$ cat config.mk
export PLATFORM = asap7
export DESIGN_NAME = pcs_rx_block_sync
export DESIGN_NICKNAME = d
export VERILOG_FILES = /design/src/rtl/pcs_pkg.sv /design/src/rtl/pcs_block_lock_fsm.sv /design/src/rtl/pcs_rx_block_sync.sv
export SDC_FILE = /design/constraint.sdc
export NUM_CORES = 1
export LEC_CHECK = 0
export BUFFER_PORTS_ARGS = -buffer_cell BUFx4_ASAP7_75t_R
export CORE_MARGIN = 1
export CORE_UTILIZATION = 50
export CORNER = TC
export CTS_CLUSTER_DIAMETER = 5
export CTS_CLUSTER_SIZE = 30
export DETAILED_ROUTE_END_ITERATION = 6
export HOLD_SLACK_MARGIN = 6.0
export PLACE_DENSITY = 0.75
export SLEW_MARGIN = 10
export SYNTH_ARGS = -nofsm -noshare
export SYNTH_HDL_FRONTEND = slang
export SYNTH_HIERARCHICAL = 1
export SYNTH_MINIMUM_KEEP_SIZE = 0
export SYNTH_SLANG_ARGS = --single-unit
$ cat constraint.sdc
# times in ps, capacitances in fF
create_clock -name clk -period 560 [get_ports clk]
set_input_delay 112 -clock clk [delete_from_list [all_inputs] [get_ports clk]]
set_output_delay 112 -clock clk [all_outputs]
set_load 2 [all_outputs]
$ cat src/rtl/pcs_pkg.sv
// Shared PCS constants and types: sync-header encodings, lock-FSM states and
// default window/threshold values (also intended for a later BER monitor).
package pcs_pkg;

   localparam logic [1:0] SH_DATA = 2'b01;
   localparam logic [1:0] SH_CTRL = 2'b10;

   localparam int DEF_DATA_WIDTH     = 64;
   localparam int DEF_SH_WINDOW      = 64;
   localparam int DEF_INVLD_MAX      = 16;
   localparam int DEF_SLIP_WAIT_BLKS = 4;

   typedef enum logic {
      TEST      = 1'b0,
      SLIP_WAIT = 1'b1
   } sync_state_t;

   function automatic logic sh_is_ok(input logic [1:0] hdr);
      return (hdr == SH_DATA) || (hdr == SH_CTRL);
   endfunction

endpackage

$ cat src/rtl/pcs_block_lock_fsm.sv
// Block-lock hunt/hold FSM with window, invalid-header and slip-settle counters.
//
//   state     | meaning
//   ----------+---------------------------------------------------------------
//   TEST      | checking headers; counting window blocks and invalid headers
//   SLIP_WAIT | gearbox settling after a slip; headers ignored
module pcs_block_lock_fsm
   import pcs_pkg::*;
#(
   parameter int SH_WINDOW      = DEF_SH_WINDOW,
   parameter int INVLD_MAX      = DEF_INVLD_MAX,
   parameter int SLIP_WAIT_BLKS = DEF_SLIP_WAIT_BLKS
) (
   input  logic       clk,
   input  logic       rst,
   input  logic       blk_valid_i,
   input  logic [1:0] header_i,
   output logic       block_lock_o,
   output logic       slip_o
);

   localparam int SH_CW = $clog2(SH_WINDOW + 1);
   localparam int IV_CW = $clog2(INVLD_MAX + 1);
   localparam int WT_CW = $clog2(SLIP_WAIT_BLKS + 1);

   sync_state_t        state_q, state_d;
   logic [SH_CW-1:0]   sh_cnt_q, sh_cnt_d, cnt_n;
   logic [IV_CW-1:0]   invld_cnt_q, invld_cnt_d, inv_n;
   logic [WT_CW-1:0]   wait_cnt_q, wait_cnt_d;
   logic               lock_q, lock_d;
   logic               slip_q, slip_d;
   logic               sh_ok;

   always_ff @(posedge clk or negedge rst) begin
      if (!rst) begin
         state_q     <= TEST;
         sh_cnt_q    <= '0;
         invld_cnt_q <= '0;
         wait_cnt_q  <= '0;
         lock_q      <= 1'b0;
         slip_q      <= 1'b0;
      end else begin
         state_q     <= state_d;
         sh_cnt_q    <= sh_cnt_d;
         invld_cnt_q <= invld_cnt_d;
         wait_cnt_q  <= wait_cnt_d;
         lock_q      <= lock_d;
         slip_q      <= slip_d;
      end
   end

   always_comb begin
      state_d     = state_q;
      sh_cnt_d    = sh_cnt_q;
      invld_cnt_d = invld_cnt_q;
      wait_cnt_d  = wait_cnt_q;
      lock_d      = lock_q;
      slip_d      = 1'b0;
      sh_ok       = sh_is_ok(header_i);
      cnt_n       = sh_cnt_q + SH_CW'(1);
      inv_n       = invld_cnt_q + IV_CW'(!sh_ok);

      if (blk_valid_i) begin
         unique case (state_q)
            TEST: begin
               // A bad header while hunting slips at once; while locked only the
               // INVLD_MAX-th bad header in a window drops lock.
               if (!sh_ok && (!lock_q || inv_n == IV_CW'(INVLD_MAX))) begin
                  lock_d      = 1'b0;
                  slip_d      = 1'b1;
                  sh_cnt_d    = '0;
                  invld_cnt_d = '0;
                  wait_cnt_d  = '0;
                  state_d     = SLIP_WAIT;
               end else if (cnt_n == SH_CW'(SH_WINDOW)) begin
                  if (inv_n == '0) lock_d = 1'b1;
                  sh_cnt_d    = '0;
                  invld_cnt_d = '0;
               end else begin
                  sh_cnt_d    = cnt_n;
                  invld_cnt_d = inv_n;
               end
            end
            SLIP_WAIT: begin
               if (wait_cnt_q == WT_CW'(SLIP_WAIT_BLKS - 1)) begin
                  wait_cnt_d = '0;
                  state_d    = TEST;
               end else begin
                  wait_cnt_d = wait_cnt_q + WT_CW'(1);
               end
            end
            default: state_d = TEST;
         endcase
      end
   end

   assign block_lock_o = lock_q;
   assign slip_o       = slip_q;

endmodule

$ cat src/rtl/pcs_rx_block_sync.sv
// Rx PCS block-sync top: lock FSM plus a one-stage payload register that only
// presents valid data to the descrambler while block lock is held.
module pcs_rx_block_sync
   import pcs_pkg::*;
#(
   parameter int DATA_WIDTH     = DEF_DATA_WIDTH,
   parameter int SH_WINDOW      = DEF_SH_WINDOW,
   parameter int INVLD_MAX      = DEF_INVLD_MAX,
   parameter int SLIP_WAIT_BLKS = DEF_SLIP_WAIT_BLKS
) (
   input  logic                  clk,
   input  logic                  rst,
   input  logic [1:0]            header_in,
   input  logic [DATA_WIDTH-1:0] data_in,
   input  logic                  data_in_valid,
   output logic                  slip,
   output logic                  block_lock,
   output logic [DATA_WIDTH-1:0] desc_data,
   output logic [1:0]            desc_header,
   output logic                  desc_valid
);

   logic [DATA_WIDTH-1:0] desc_data_q;
   logic [1:0]            desc_header_q;
   logic                  desc_valid_q;
   logic                  lock_w;

   pcs_block_lock_fsm #(
      .SH_WINDOW      (SH_WINDOW),
      .INVLD_MAX      (INVLD_MAX),
      .SLIP_WAIT_BLKS (SLIP_WAIT_BLKS)
   ) u_fsm (
      .clk          (clk),
      .rst          (rst),
      .blk_valid_i  (data_in_valid),
      .header_i     (header_in),
      .block_lock_o (lock_w),
      .slip_o       (slip)
   );

   // Valid gating uses the lock value before this block's update, so the block
   // that completes the lock window is not itself forwarded.
   always_ff @(posedge clk or negedge rst) begin
      if (!rst) begin
         desc_data_q   <= '0;
         desc_header_q <= '0;
         desc_valid_q  <= 1'b0;
      end else begin
         desc_valid_q <= data_in_valid & lock_w;
         if (data_in_valid) begin
            desc_data_q   <= data_in;
            desc_header_q <= header_in;
         end
      end
   end

   assign block_lock  = lock_w;
   assign desc_data   = desc_data_q;
   assign desc_header = desc_header_q;
   assign desc_valid  = desc_valid_q;

endmodule

# Word-level counts from Yosys, hierarchy flattened
# Index checks and enable logic that the tools add are counted.
# op_classes
add_sub_neg	3
eq_ne	6
mux	15
n_bitwise	2
reduce_logical	11
# op_table
operator	n
2-to-1 mux 7 bit	2
2-to-1 mux 5 bit	2
adder 7 x 1 -> 7 bit (second input constant)	1
== test 7 bit (second input constant)	1
2-to-1 mux 1 bit	7
2-to-1 mux 3 bit	2
case mux 3 bit (2 select lines)	1
adder 5 x 1 -> 5 bit	1
== test 5 bit (second input constant)	1
zero test 5 bit	1
AND reduction 2 bit	2
AND reduction 4 bit	1
nonzero test 2 bit	2
adder 3 x 1 -> 3 bit (second input constant)	1
== test 3 x 2 -> 1 bit (second input constant)	1
== test 2 x 1 -> 1 bit (second input constant)	1
== test 2 bit (second input constant)	1
zero test 1 bit	2
logical OR 1 bit	2
!= test 2 x 1 -> 1 bit (second input constant)	1
case mux 1 bit (2 select lines)	1
AND 1 bit	1
logical AND 1 bit	1
NOT 1 bit	1
# totals
ff_bits	85
output_inout_bits	69
elab_cells	46

# Depth between registers and ports, before layout
# Gate-level depths: netlist (run 1).
# logic_depth
ltp_word	10
depth_mapped	5

# Cells and area by module
# The synthesis (run 1) kept the hierarchy.
# modules_own_cells
module	instances	cells_per_inst	area_each_um2
pcs_rx_block_sync	1	284	41.918
pcs_block_lock_fsm	1	109	16.053

# Worst setup path before layout (run 1)
# Ideal clock, no wire load.
# synth_timing
path_kind	input to register
from	input header_in[1]
to	register u_fsm.invld_cnt_q[2]
setup_time_ps	26.8
arrival_ps	248.4
t_required_ps	533.2
setup_slack_ps	284.8
path_stages	5
n_path_buf	1
cell_sequence	XNOR2x2 > AO32x1 > BUFx2 > OR2x2 > OAI22x1
# synth_between
elab_chain_len	8
# synth_lines
element	line	rtl
start, declared	pcs_rx_block_sync.sv:13	input logic [1:0] header_in,
== test 2 x 1 -> 1 bit or == test 2 bit (tied branches)	pcs_pkg.sv:19	return (hdr == SH_DATA) || (hdr == SH_CTRL);
logical OR 1 bit *	pcs_pkg.sv:19	
zero test 1 bit *	pcs_block_lock_fsm.sv:61, pcs_block_lock_fsm.sv:68	
adder 5 x 1 -> 5 bit	pcs_block_lock_fsm.sv:61	inv_n = invld_cnt_q + IV_CW'(!sh_ok);
== test 5 bit	pcs_block_lock_fsm.sv:68	if (!sh_ok && (!lock_q || inv_n == IV_CW'(INVLD_MAX))) begin
logical OR 1 bit	pcs_block_lock_fsm.sv:68	
logical AND 1 bit	pcs_block_lock_fsm.sv:68	
2-to-1 mux 5 bit *	pcs_block_lock_fsm.sv:68	
end signal, assigned	pcs_block_lock_fsm.sv:45	invld_cnt_q <= invld_cnt_d;
end, declared	pcs_block_lock_fsm.sv:28	logic [IV_CW-1:0] invld_cnt_q, invld_cnt_d, inv_n;
# Every way passes the cells marked *; elsewhere a longest branch is shown, timed or not.
# A chain may end at the register's enable or synchronous reset.

# Final worst setup path (run 1)
# layout_timing
from	input data_in_valid
to	register u_fsm.sh_cnt_q[4]
# layout_between
elab_chain_len	1
# layout_lines
element	line	rtl
start, declared	pcs_rx_block_sync.sv:15	input logic data_in_valid,
AND reduction 2 bit (no line)	n/a	
end signal, assigned	pcs_block_lock_fsm.sv:44	sh_cnt_q <= sh_cnt_d;
end, declared	pcs_block_lock_fsm.sv:27	logic [SH_CW-1:0] sh_cnt_q, sh_cnt_d, cnt_n;
# Every way passes these cells.

==> impl_metrics.env, run 1 <==
export IMPL_cts_resized_gates=0
export IMPL_die_x_um=12.77
export IMPL_reg2reg_to="u_fsm/state_q"
export IMPL_nFillCells=605
export IMPL_die_area_um2=163.0
export IMPL_root_buffer="BUFx4"
export IMPL_cts_hold_buf=0
export IMPL_cts_buffer_depth=2
export IMPL_worst_ep_arrival_time_ps=381
export IMPL_seqPwrFrac=0.455
export IMPL_rsz0062_at_grt="false"
export IMPL_r2r_start="u_fsm/invld_cnt_q[1]"
export IMPL_hpwl_um=868.2
export IMPL_grt_max_degree=86
export IMPL_swShare=0.3315
export IMPL_finalClockSkew_ps=4.009
export IMPL_drv_slew=0
export IMPL_numCtsBuffers=9
export IMPL_combinationalPowerShare=0.291
export IMPL_initial_core_util=0.5149
export IMPL_setup_viol=0
export IMPL_grt_pass1_vias=3960
export IMPL_wl_m2_um=445
export IMPL_p_leak_nw=51.73
export IMPL_area_growth_pct=34.73
export IMPL_synthTopCellsByArea="DFFASRHQNx1 (56%), NOR2x1 (11%), AO21x1 (8.9%), INVx1 (6.4%), AO21x2 (1.9%)"
export IMPL_power_density_mw_per_mm2=5883
export IMPL_r2r_cells=4
export IMPL_synth_top_area_share=0.5558
export IMPL_nets=678
export IMPL_drtIter0Drc=90
export IMPL_worstHoldPathType="flip-flop to flip-flop"
export IMPL_ir_drop_mv=2.560
export IMPL_clk_pin_slew_ps=26
export IMPL_start_kind="input port"
export IMPL_worst_slew_pin_slew_ps=231.0
export IMPL_finalPower_w=0.0004595
export IMPL_hp_start="u_fsm/wait_cnt_q[0]"
export IMPL_routed_top_layer="M5"
export IMPL_worstSetupPathType="input port to flip-flop"
export IMPL_finalWirelength_um=1167
export IMPL_drv_cap=0
export IMPL_via_per_inst=6.045
export IMPL_synth_cells=393
export IMPL_cts_sinks=85
export IMPL_drive_above_1_share=0.3127
export IMPL_avgRoutedWirePerCell_um=1.686
export IMPL_core_um2=112.6
export IMPL_min_delay_path_depth=1
export IMPL_firstDrtPassIters=3
export IMPL_antennaDiodeCount=0
export IMPL_crit_fanout=80
export IMPL_holdPathEnd="u_fsm/wait_cnt_q[0]"
export IMPL_ant_nets=0
export IMPL_p_int_w=0.0003071
export IMPL_wl_m3_um=527
export IMPL_final_util=0.6937
export IMPL_outcome="complete, no violations"
export IMPL_fmax_ghz=2.982
export IMPL_synthArstFlopShare=1.000
export IMPL_switching_power_w=0.0001523
export IMPL_avgSynthCellArea_um2=0.1475
export IMPL_seq_area_frac_synth=0.5558
export IMPL_tns_ps=0
export IMPL_io_buffers=137
export IMPL_synthTopCellsByCount="DFFASRHQNx1 (85), INVx1 (85), NOR2x1 (71)"
export IMPL_synth_cell_type_count=33
export IMPL_synth_area_leader_cell="DFFASRHQNx1"
export IMPL_cts_tree="done"
export IMPL_pin_count=138
export IMPL_reg2reg_setup_slack_ps=294
export IMPL_postCtsSetupBuffers=0
export IMPL_fin_hold_ws_ps=62.03
export IMPL_synthesis_area_um2=57.97
export IMPL_slew_headroom=0.2782
export IMPL_synth_ff_type="DFFASRHQNx1"
export IMPL_period_minus_slack_ps=335.3
export IMPL_synth_seq_cells=85
export IMPL_worstPathRequired_ps=606
export IMPL_yosys_warnings=33
export IMPL_fin_crit_sh=0.5988
export IMPL_route_detailed_drc=0
export IMPL_clkLatencyLatePin_ps=63
export IMPL_p_clk_frac=0.253
export IMPL_gp_congestion=0.5354
export IMPL_num_vias=4183
export IMPL_end_kind="flip-flop"
export IMPL_cts_htree_levels=3
export IMPL_track_usage=0.08713
export IMPL_num_rows=39
export IMPL_wl_m4_um=101
export IMPL_grt_overflow_total=0
export IMPL_grt_pass1_wl_um=1863
export IMPL_hold_viol=0
export IMPL_fp_dieH_um=12.77
## power groups by stage
stage	combinational, W	clock (W)	sequential [W]
3_3_place_gp	0.000132	0	0.000212
6_report	0.000134	0.000116	0.000209
4_1_cts	0.000134	0.000118	0.000209
5_1_grt	0.000141	0.000123	0.000211
3_5_place_dp	0.000134	0	0.000213
2_1_floorplan	0.0000902	0	0.000209
## cell usage in the layout, fill, tap and decap left out
cell,count
AO221x1,2
OA21x2,7
BUFx6f,1
OR2x2,1
OA31x2,4
NOR2x1,71
BUFx10,1
AND4x2,1
AND2x2,7
BUFx8,3
OA211x2,1
NOR3x1,4
INVx3,1
OR4x1,4
AND5x1,2
OR4x2,1
BUFx4,146
OAI22x1,3
OAI21x1,3
NAND2x1,3
AND3x1,4
XNOR2x2,1
AO21x2,11
TIEHIx1,85
AND4x1,2
OR3x1,6
OA221x2,1
OA22x2,1
XOR2x2,2
AO32x1,2
OR5x1,2
AO21x1,59
DFFASRHQNx1,85
INVx4,1
BUFx2,1
INVx1,85
## through the flow
stage               std cells  setup slack [ps]  cell area, um^2
global placement          676             162.8            76.22
CTS                       692             226.9            78.11
floorplan                 476             284.8            61.60
global route              692             217.0            78.11
finish                    692             224.7            78.11
detailed placement        676             160.9            76.22
## registers in the layout (all words and copies together) (netlist names)
| name | count |
|---|---|
| desc_data | 64 |
| desc_header | 2 |
| desc_valid | 1 |
| u_fsm/block_lock_o | 1 |
| u_fsm/invld_cnt_q | 5 |
| u_fsm/sh_cnt_q | 7 |
| u_fsm/slip_o | 1 |
| u_fsm/state_q | 1 |
| u_fsm/wait_cnt_q | 3 |
## worst max-delay path, cell delays in order
cell	delay [ps]
BUFx4	84
NAND2x1	67
OR3x1	51
XOR2x2	37
AND2x2	19
## cells by family after synthesis
family,synth area share
other cells,0.001509
compound gates,0.1670
flops,0.5558
buf+inv,0.09482
simple gates,0.1725
xor+xnor,0.008300
## cell type report
cell class                 count  area (um^2)  share of cell area
clock buffer                  14        1.720             0.02203
clock inverter                 2       0.1604            0.002053
inverter                      85        3.718             0.04760
multi-input combinational    205        20.16              0.2582
sequential                    85        32.22              0.4125
tap                           78        2.274             0.02912
tie                           85        3.718             0.04760
timing repair buffer         138        14.13              0.1809
## how the worst max path moves through the flow
stage                             start              endpoint  slack, ps  cells after the start
after floorplan            header_in[1]  u_fsm/invld_cnt_q[2]        285                      5
after global placement    data_in_valid     u_fsm/sh_cnt_q[4]        163                      5
after detailed placement  data_in_valid     u_fsm/sh_cnt_q[4]        161                      5
after CTS                 data_in_valid     u_fsm/sh_cnt_q[4]        227                      5
after global routing      data_in_valid     u_fsm/sh_cnt_q[4]        217                      5
final                     data_in_valid     u_fsm/sh_cnt_q[4]        225                      5
## metal layers
metal,vias up,track usage
M7,-,0
M6,0,0
M5,0,0.04640
M4,95,0.02720
M3,265,0.1578
M2,2242,0.2033
M1,1581,-
Power figures use the tool's default switching activity.
==> inputs of run 2 (changes only) <==
==> constraint.sdc (replaced) <==
# times in ps, capacitances in fF
create_clock -name clk -period 350 [get_ports clk]
set_input_delay 70 -clock clk [delete_from_list [all_inputs] [get_ports clk]]
set_output_delay 70 -clock clk [all_outputs]
set_load 2 [all_outputs]
==> impl_metrics.env, run 2 (synthesized netlist as in run 1, its figures left out) <==
export IMPL_cts_resized_gates=0
export IMPL_finalClockSkew_ps=4.382
export IMPL_via_per_inst=5.999
export IMPL_ir_drop_mv=4.084
export IMPL_initial_core_util=0.5149
export IMPL_slew_headroom=0.3574
export IMPL_cts_hold_buf=0
export IMPL_period_minus_slack_ps=265.8
export IMPL_cts_buffer_depth=2
export IMPL_rsz0062_at_grt="false"
export IMPL_fp_dieH_um=12.77
export IMPL_p_leak_nw=52.23
export IMPL_nets=679
export IMPL_clkLatencyLatePin_ps=63
export IMPL_track_usage=0.08544
export IMPL_cts_tree="done"
export IMPL_crit_fanout=5
export IMPL_start_kind="flip-flop"
export IMPL_tns_ps=0
export IMPL_route_detailed_drc=0
export IMPL_worstPathRequired_ps=280
export IMPL_layout_common_cells="BUFx4 (146), INVx1 (85), DFFASRHQNx1 (85), TIEHIx1 (85), NOR2x1 (71)"
export IMPL_worstHoldPathType="input port to flip-flop"
export IMPL_postCtsSetupBuffers=0
export IMPL_antennaDiodeCount=0
export IMPL_numCtsBuffers=9
export IMPL_worst_ep_arrival_time_ps=196
export IMPL_worst_slew_pin_slew_ps=205.6
export IMPL_finalPower_w=0.0007486
export IMPL_clk_pin_slew_ps=25
export IMPL_hpwl_um=855.8
export IMPL_grt_pass1_vias=3796
export IMPL_worst_slack_ps=84.23
export IMPL_die_area_um2=163.0
export IMPL_drv_cap=0
export IMPL_area_growth_pct=35.26
export IMPL_worstSetupPathType="flip-flop to output port"
export IMPL_ant_nets=0
export IMPL_fin_crit_sh=0.7593
export IMPL_num_rows=39
export IMPL_cts_htree_levels=3
export IMPL_gp_congestion=0.5371
export IMPL_setup_viol=0
export IMPL_pre_cts_ws_ps=71.20
export IMPL_grt_pass1_wl_um=1821
export IMPL_finalWirelength_um=1148
export IMPL_min_delay_path_depth=2
export IMPL_outcome="complete, no violations"
export IMPL_drtIter0Drc=132
export IMPL_die_x_um=12.77
export IMPL_firstDrtPassIters=3
export IMPL_power_density_mw_per_mm2=9547
export IMPL_io_buffers=137
export IMPL_drv_slew=0
export IMPL_end_kind="output port"
export IMPL_cts_sinks=85
export IMPL_pin_count=138
export IMPL_grt_overflow_total=0
export IMPL_drive_above_1_share=0.3138
export IMPL_grt_max_degree=98
export IMPL_num_vias=4157
export IMPL_hold_viol=0
export IMPL_largest_register_ffs=64
export IMPL_r2r_cells=4
export IMPL_core_um2=112.6
export IMPL_nFillCells=600
export IMPL_root_buffer="BUFx4"
export IMPL_fmax_ghz=3.763
export IMPL_avgRoutedWirePerCell_um=1.657
export IMPL_mostFrequentLayoutCell="BUFx4"
==> run 2: cell types whose count changed in the layout (fill, tap and decap cells not counted) <==
cell / previous run / this run
INVx3: 1 / 0
BUFx3: 0 / 1
BUFx8: 3 / 2
BUFx10: 1 / 4
BUFx6f: 1 / 0
==> run 2: report_power, final <==
part | switching (W) | internal, W
logic | 0.0000978 | 0.000116
registers | 0.0000510 | 0.000283
clock network | 0.0000951 | 0.000105
==> run 2: final cells by class <==
| type | instances | area (um^2) | share of cell area |
|---|---|---|---|
| Timing Repair Buffer | 139 | 14.27 | 0.1820 |
| Sequential cell | 85 | 32.22 | 0.4109 |
| Clock buffer | 15 | 1.954 | 0.02492 |
| Multi-Input combinational cell | 205 | 20.16 | 0.2572 |
| Tie cell | 85 | 3.718 | 0.04742 |
| Tap cell | 78 | 2.274 | 0.02901 |
| Inverter | 85 | 3.718 | 0.04742 |
| Clock inverter | 1 | 0.08748 | 0.001116 |
==> run 2: final timing paths <==
path | startpoint | to | slack [ps]
hold / removal | data_in[16] | desc_data[16] | 30
setup reg to reg | u_fsm/invld_cnt_q[1] | u_fsm/state_q | 85
hold reg to reg | u_fsm/wait_cnt_q[0] | u_fsm/wait_cnt_q[0] | 63
max in group asynchronous | rst | desc_header[1] | 260
min in group asynchronous | rst | desc_data[41] | 41
setup / recovery | u_fsm/block_lock_o | block_lock | 84
==> run 2: routing by layer <==
metal | routed length [um] | vias up | global-route usage
M1 | - | 1583 | -
M2 | 430 | 2199 | 0.2009
M3 | 538 | 286 | 0.1575
M4 | 107 | 89 | 0.02575
M5 | 71 | 0 | 0.04113
M6 | 0 | 0 | 0
M7 | 0 | - | 0
==> run 2: critical path: stages (launching register included) <==
cell and delay [ps]:
DFFASRHQNx1 77, INVx1 25, BUFx4 31
==> run 2: stage by stage <==
step | cells | area [um^2] | hold WS (ps) | util
2_1_floorplan | 476 | 61.60 | 48.84 | -
3_3_place_gp | 677 | 76.37 | 61.73 | 0.6783
3_5_place_dp | 677 | 76.37 | 63.80 | 0.6783
4_1_cts | 693 | 78.41 | 28.59 | 0.6965
5_1_grt | 693 | 78.41 | 25.58 | 0.6965
6_report | 693 | 78.41 | 30.32 | 0.6965
==> inputs of run 3 (changes only) <==
--- a/config.mk
+++ b/config.mk
@@ -7,13 +7,13 @@
 export LEC_CHECK = 0
 export BUFFER_PORTS_ARGS = -buffer_cell BUFx4_ASAP7_75t_R
 export CORE_MARGIN = 1
-export CORE_UTILIZATION = 50
+export CORE_UTILIZATION = 48
 export CORNER = TC
 export CTS_CLUSTER_DIAMETER = 5
 export CTS_CLUSTER_SIZE = 30
 export DETAILED_ROUTE_END_ITERATION = 6
 export HOLD_SLACK_MARGIN = 6.0
-export PLACE_DENSITY = 0.75
+export PLACE_DENSITY = 0.76
 export SLEW_MARGIN = 10
 export SYNTH_ARGS = -nofsm -noshare
 export SYNTH_HDL_FRONTEND = slang
==> constraint.sdc (replaced) <==
# times in ps, capacitances in fF
create_clock -name clk -period 221 [get_ports clk]
set_input_delay 44.2 -clock clk [delete_from_list [all_inputs] [get_ports clk]]
set_output_delay 44.2 -clock clk [all_outputs]
set_load 2 [all_outputs]
==> impl_metrics.env, run 3 (synthesized netlist as in run 1, its figures left out) <==
export IMPL_root_buffer="BUFx4"
export IMPL_track_usage=0.09503
export IMPL_fin_crit_sh=1.069
export IMPL_nets=827
export IMPL_rsz0062_at_grt="true"
export IMPL_fmax_ghz=4.234
export IMPL_fp_dieH_um=12.99
export IMPL_drtIter0Drc=118
export IMPL_worst_slack_ps=-15.17
export IMPL_cts_htree_levels=3
export IMPL_setup_viol=9
export IMPL_grt_max_degree=72
export IMPL_mostFrequentLayoutCell="BUFx4"
export IMPL_crit_fanout=5
export IMPL_finalWirelength_um=1393
export IMPL_grt_overflow_total=0
export IMPL_clk_pin_slew_ps=25
export IMPL_p_clk_frac=0.225
export IMPL_die_x_um=12.99
export IMPL_swShare=0.3263
export IMPL_tns_ps=-50.10
export IMPL_area_growth_pct=56.74
export IMPL_gp_congestion=0.5400
export IMPL_nFillCells=522
export IMPL_grt_pass1_vias=4328
export IMPL_p_int_w=0.0008715
export IMPL_numCtsBuffers=9
export IMPL_ant_nets=0
export IMPL_start_kind="flip-flop"
export IMPL_drv_slew=0
export IMPL_clkLatencyLatePin_ps=64
export IMPL_largest_register_ffs=64
export IMPL_avgRoutedWirePerCell_um=1.652
export IMPL_switching_power_w=0.0004222
export IMPL_worst_ep_arrival_time_ps=295
export IMPL_grt_pass1_wl_um=2068
export IMPL_via_per_inst=5.763
export IMPL_drive_above_1_share=0.4522
export IMPL_combinationalPowerShare=0.384
export IMPL_cts_buffer_depth=2
export IMPL_worstHoldPathType="input port to flip-flop"
export IMPL_num_vias=4858
export IMPL_power_density_mw_per_mm2=14240
export IMPL_pin_count=138
export IMPL_p_leak_nw=67.33
export IMPL_route_detailed_drc=0
export IMPL_worstSetupPathType="flip-flop to flip-flop"
export IMPL_die_area_um2=168.7
export IMPL_final_area_um2=90.86
export IMPL_wl_m2_um=477
export IMPL_slew_headroom=0.5645
export IMPL_outcome="complete, but fails checks"
export IMPL_wl_m4_um=155
export IMPL_finalClockSkew_ps=4.366
export IMPL_num_rows=40
export IMPL_fin_hold_ws_ps=16.05
export IMPL_io_buffers=137
export IMPL_seqPwrFrac=0.391
export IMPL_ir_drop_mv=8.129
export IMPL_layout_common_cells="BUFx4 (127), DFFASRHQNx1 (85), TIEHIx1 (85)"
export IMPL_drv_cap=0
export IMPL_wl_m3_um=690
export IMPL_cts_tree="done"
export IMPL_violations="negative setup slack"
export IMPL_antennaDiodeCount=0
export IMPL_period_minus_slack_ps=236.2
export IMPL_finalPower_w=0.001294
export IMPL_core_um2=118.4
export IMPL_dpl_cell_area_um2=78.46
export IMPL_firstDrtPassIters=3
export IMPL_initial_core_util=0.4897
export IMPL_cts_sinks=85
export IMPL_worst_slew_pin_slew_ps=139.4
export IMPL_worstPathRequired_ps=280
export IMPL_pre_cts_ws_ps=-24.39
export IMPL_hold_viol=0
export IMPL_end_kind="flip-flop"
export IMPL_hpwl_um=916.8
==> run 3: critical path, cell delays in order, from the launching register on <==
cell,delay [ps]
DFFASRHQNx1,63
OR4x2,61
OR3x1,41
OA211x2,40
AO21x2,26
==> run 3: final timing paths <==
kind | end | slack, ps | startpoint | depth (start not counted)
max reg2reg | u_fsm/sh_cnt_q[1] | -15 | u_fsm/invld_cnt_q[0] | 4
max in group asynchronous | desc_data[8] | 130 | rst | 4
min | desc_data[61] | 16 | data_in[61] | 4
min in group asynchronous | desc_data[48] | 17 | rst | 3
min reg2reg | u_fsm/wait_cnt_q[0] | 62 | u_fsm/wait_cnt_q[0] | 1
max | u_fsm/sh_cnt_q[1] | -15 | u_fsm/invld_cnt_q[0] | 4
==> run 3: stage by stage <==
| step | std cells | utilization |
|---|---|---|
| after CTS | 781 | 0.7200 |
| after global routing | 843 | 0.7675 |
| after detailed placement | 700 | 0.6627 |
| final | 843 | 0.7675 |
| after floorplan | 476 | - |
| after global placement | 700 | 0.6627 |
==> run 3: what timing repair did <==
item                                    CTS  global route
resized for setup                         2            21
endpoints found under the setup margin   17            75
hold buffers                             59             8
setup buffers                             6            54
pin swaps                                 8             6
endpoints found under the hold margin    84             8
==> run 3: power groups by stage <==
| stage | clock network (W) | registers [W] | logic, W |
|---|---|---|---|
| 2_1_floorplan | 0 | 0.000530 | 0.000229 |
| 3_3_place_gp | 0 | 0.000520 | 0.000405 |
| 3_5_place_dp | 0 | 0.000521 | 0.000410 |
| 4_1_cts | 0.000293 | 0.000510 | 0.000446 |
| 5_1_grt | 0.000307 | 0.000511 | 0.000519 |
| 6_report | 0.000291 | 0.000506 | 0.000497 |
==> run 3: final cells by class <==
class	count	area (um^2)	area share
multi-input combinational	205	20.32	0.2237
clock inverter	2	0.1604	0.001765
timing repair buffer	287	26.73	0.2941
sequential	85	32.22	0.3546
tap	80	2.333	0.02567
inverter	85	3.732	0.04108
clock buffer	14	1.648	0.01813
tie	85	3.718	0.04092
==> run 3: routing by layer <==
metal / global-route usage / vias up / part of all wire
M1: - / 1878 / -
M2: 0.2243 / 2558 / 0.34
M3: 0.1809 / 345 / 0.50
M4: 0.02895 / 77 / 0.11
M5: 0.03782 / 0 / 0.050
M6: 0 / 0 / 0
M7: 0 / - / 0
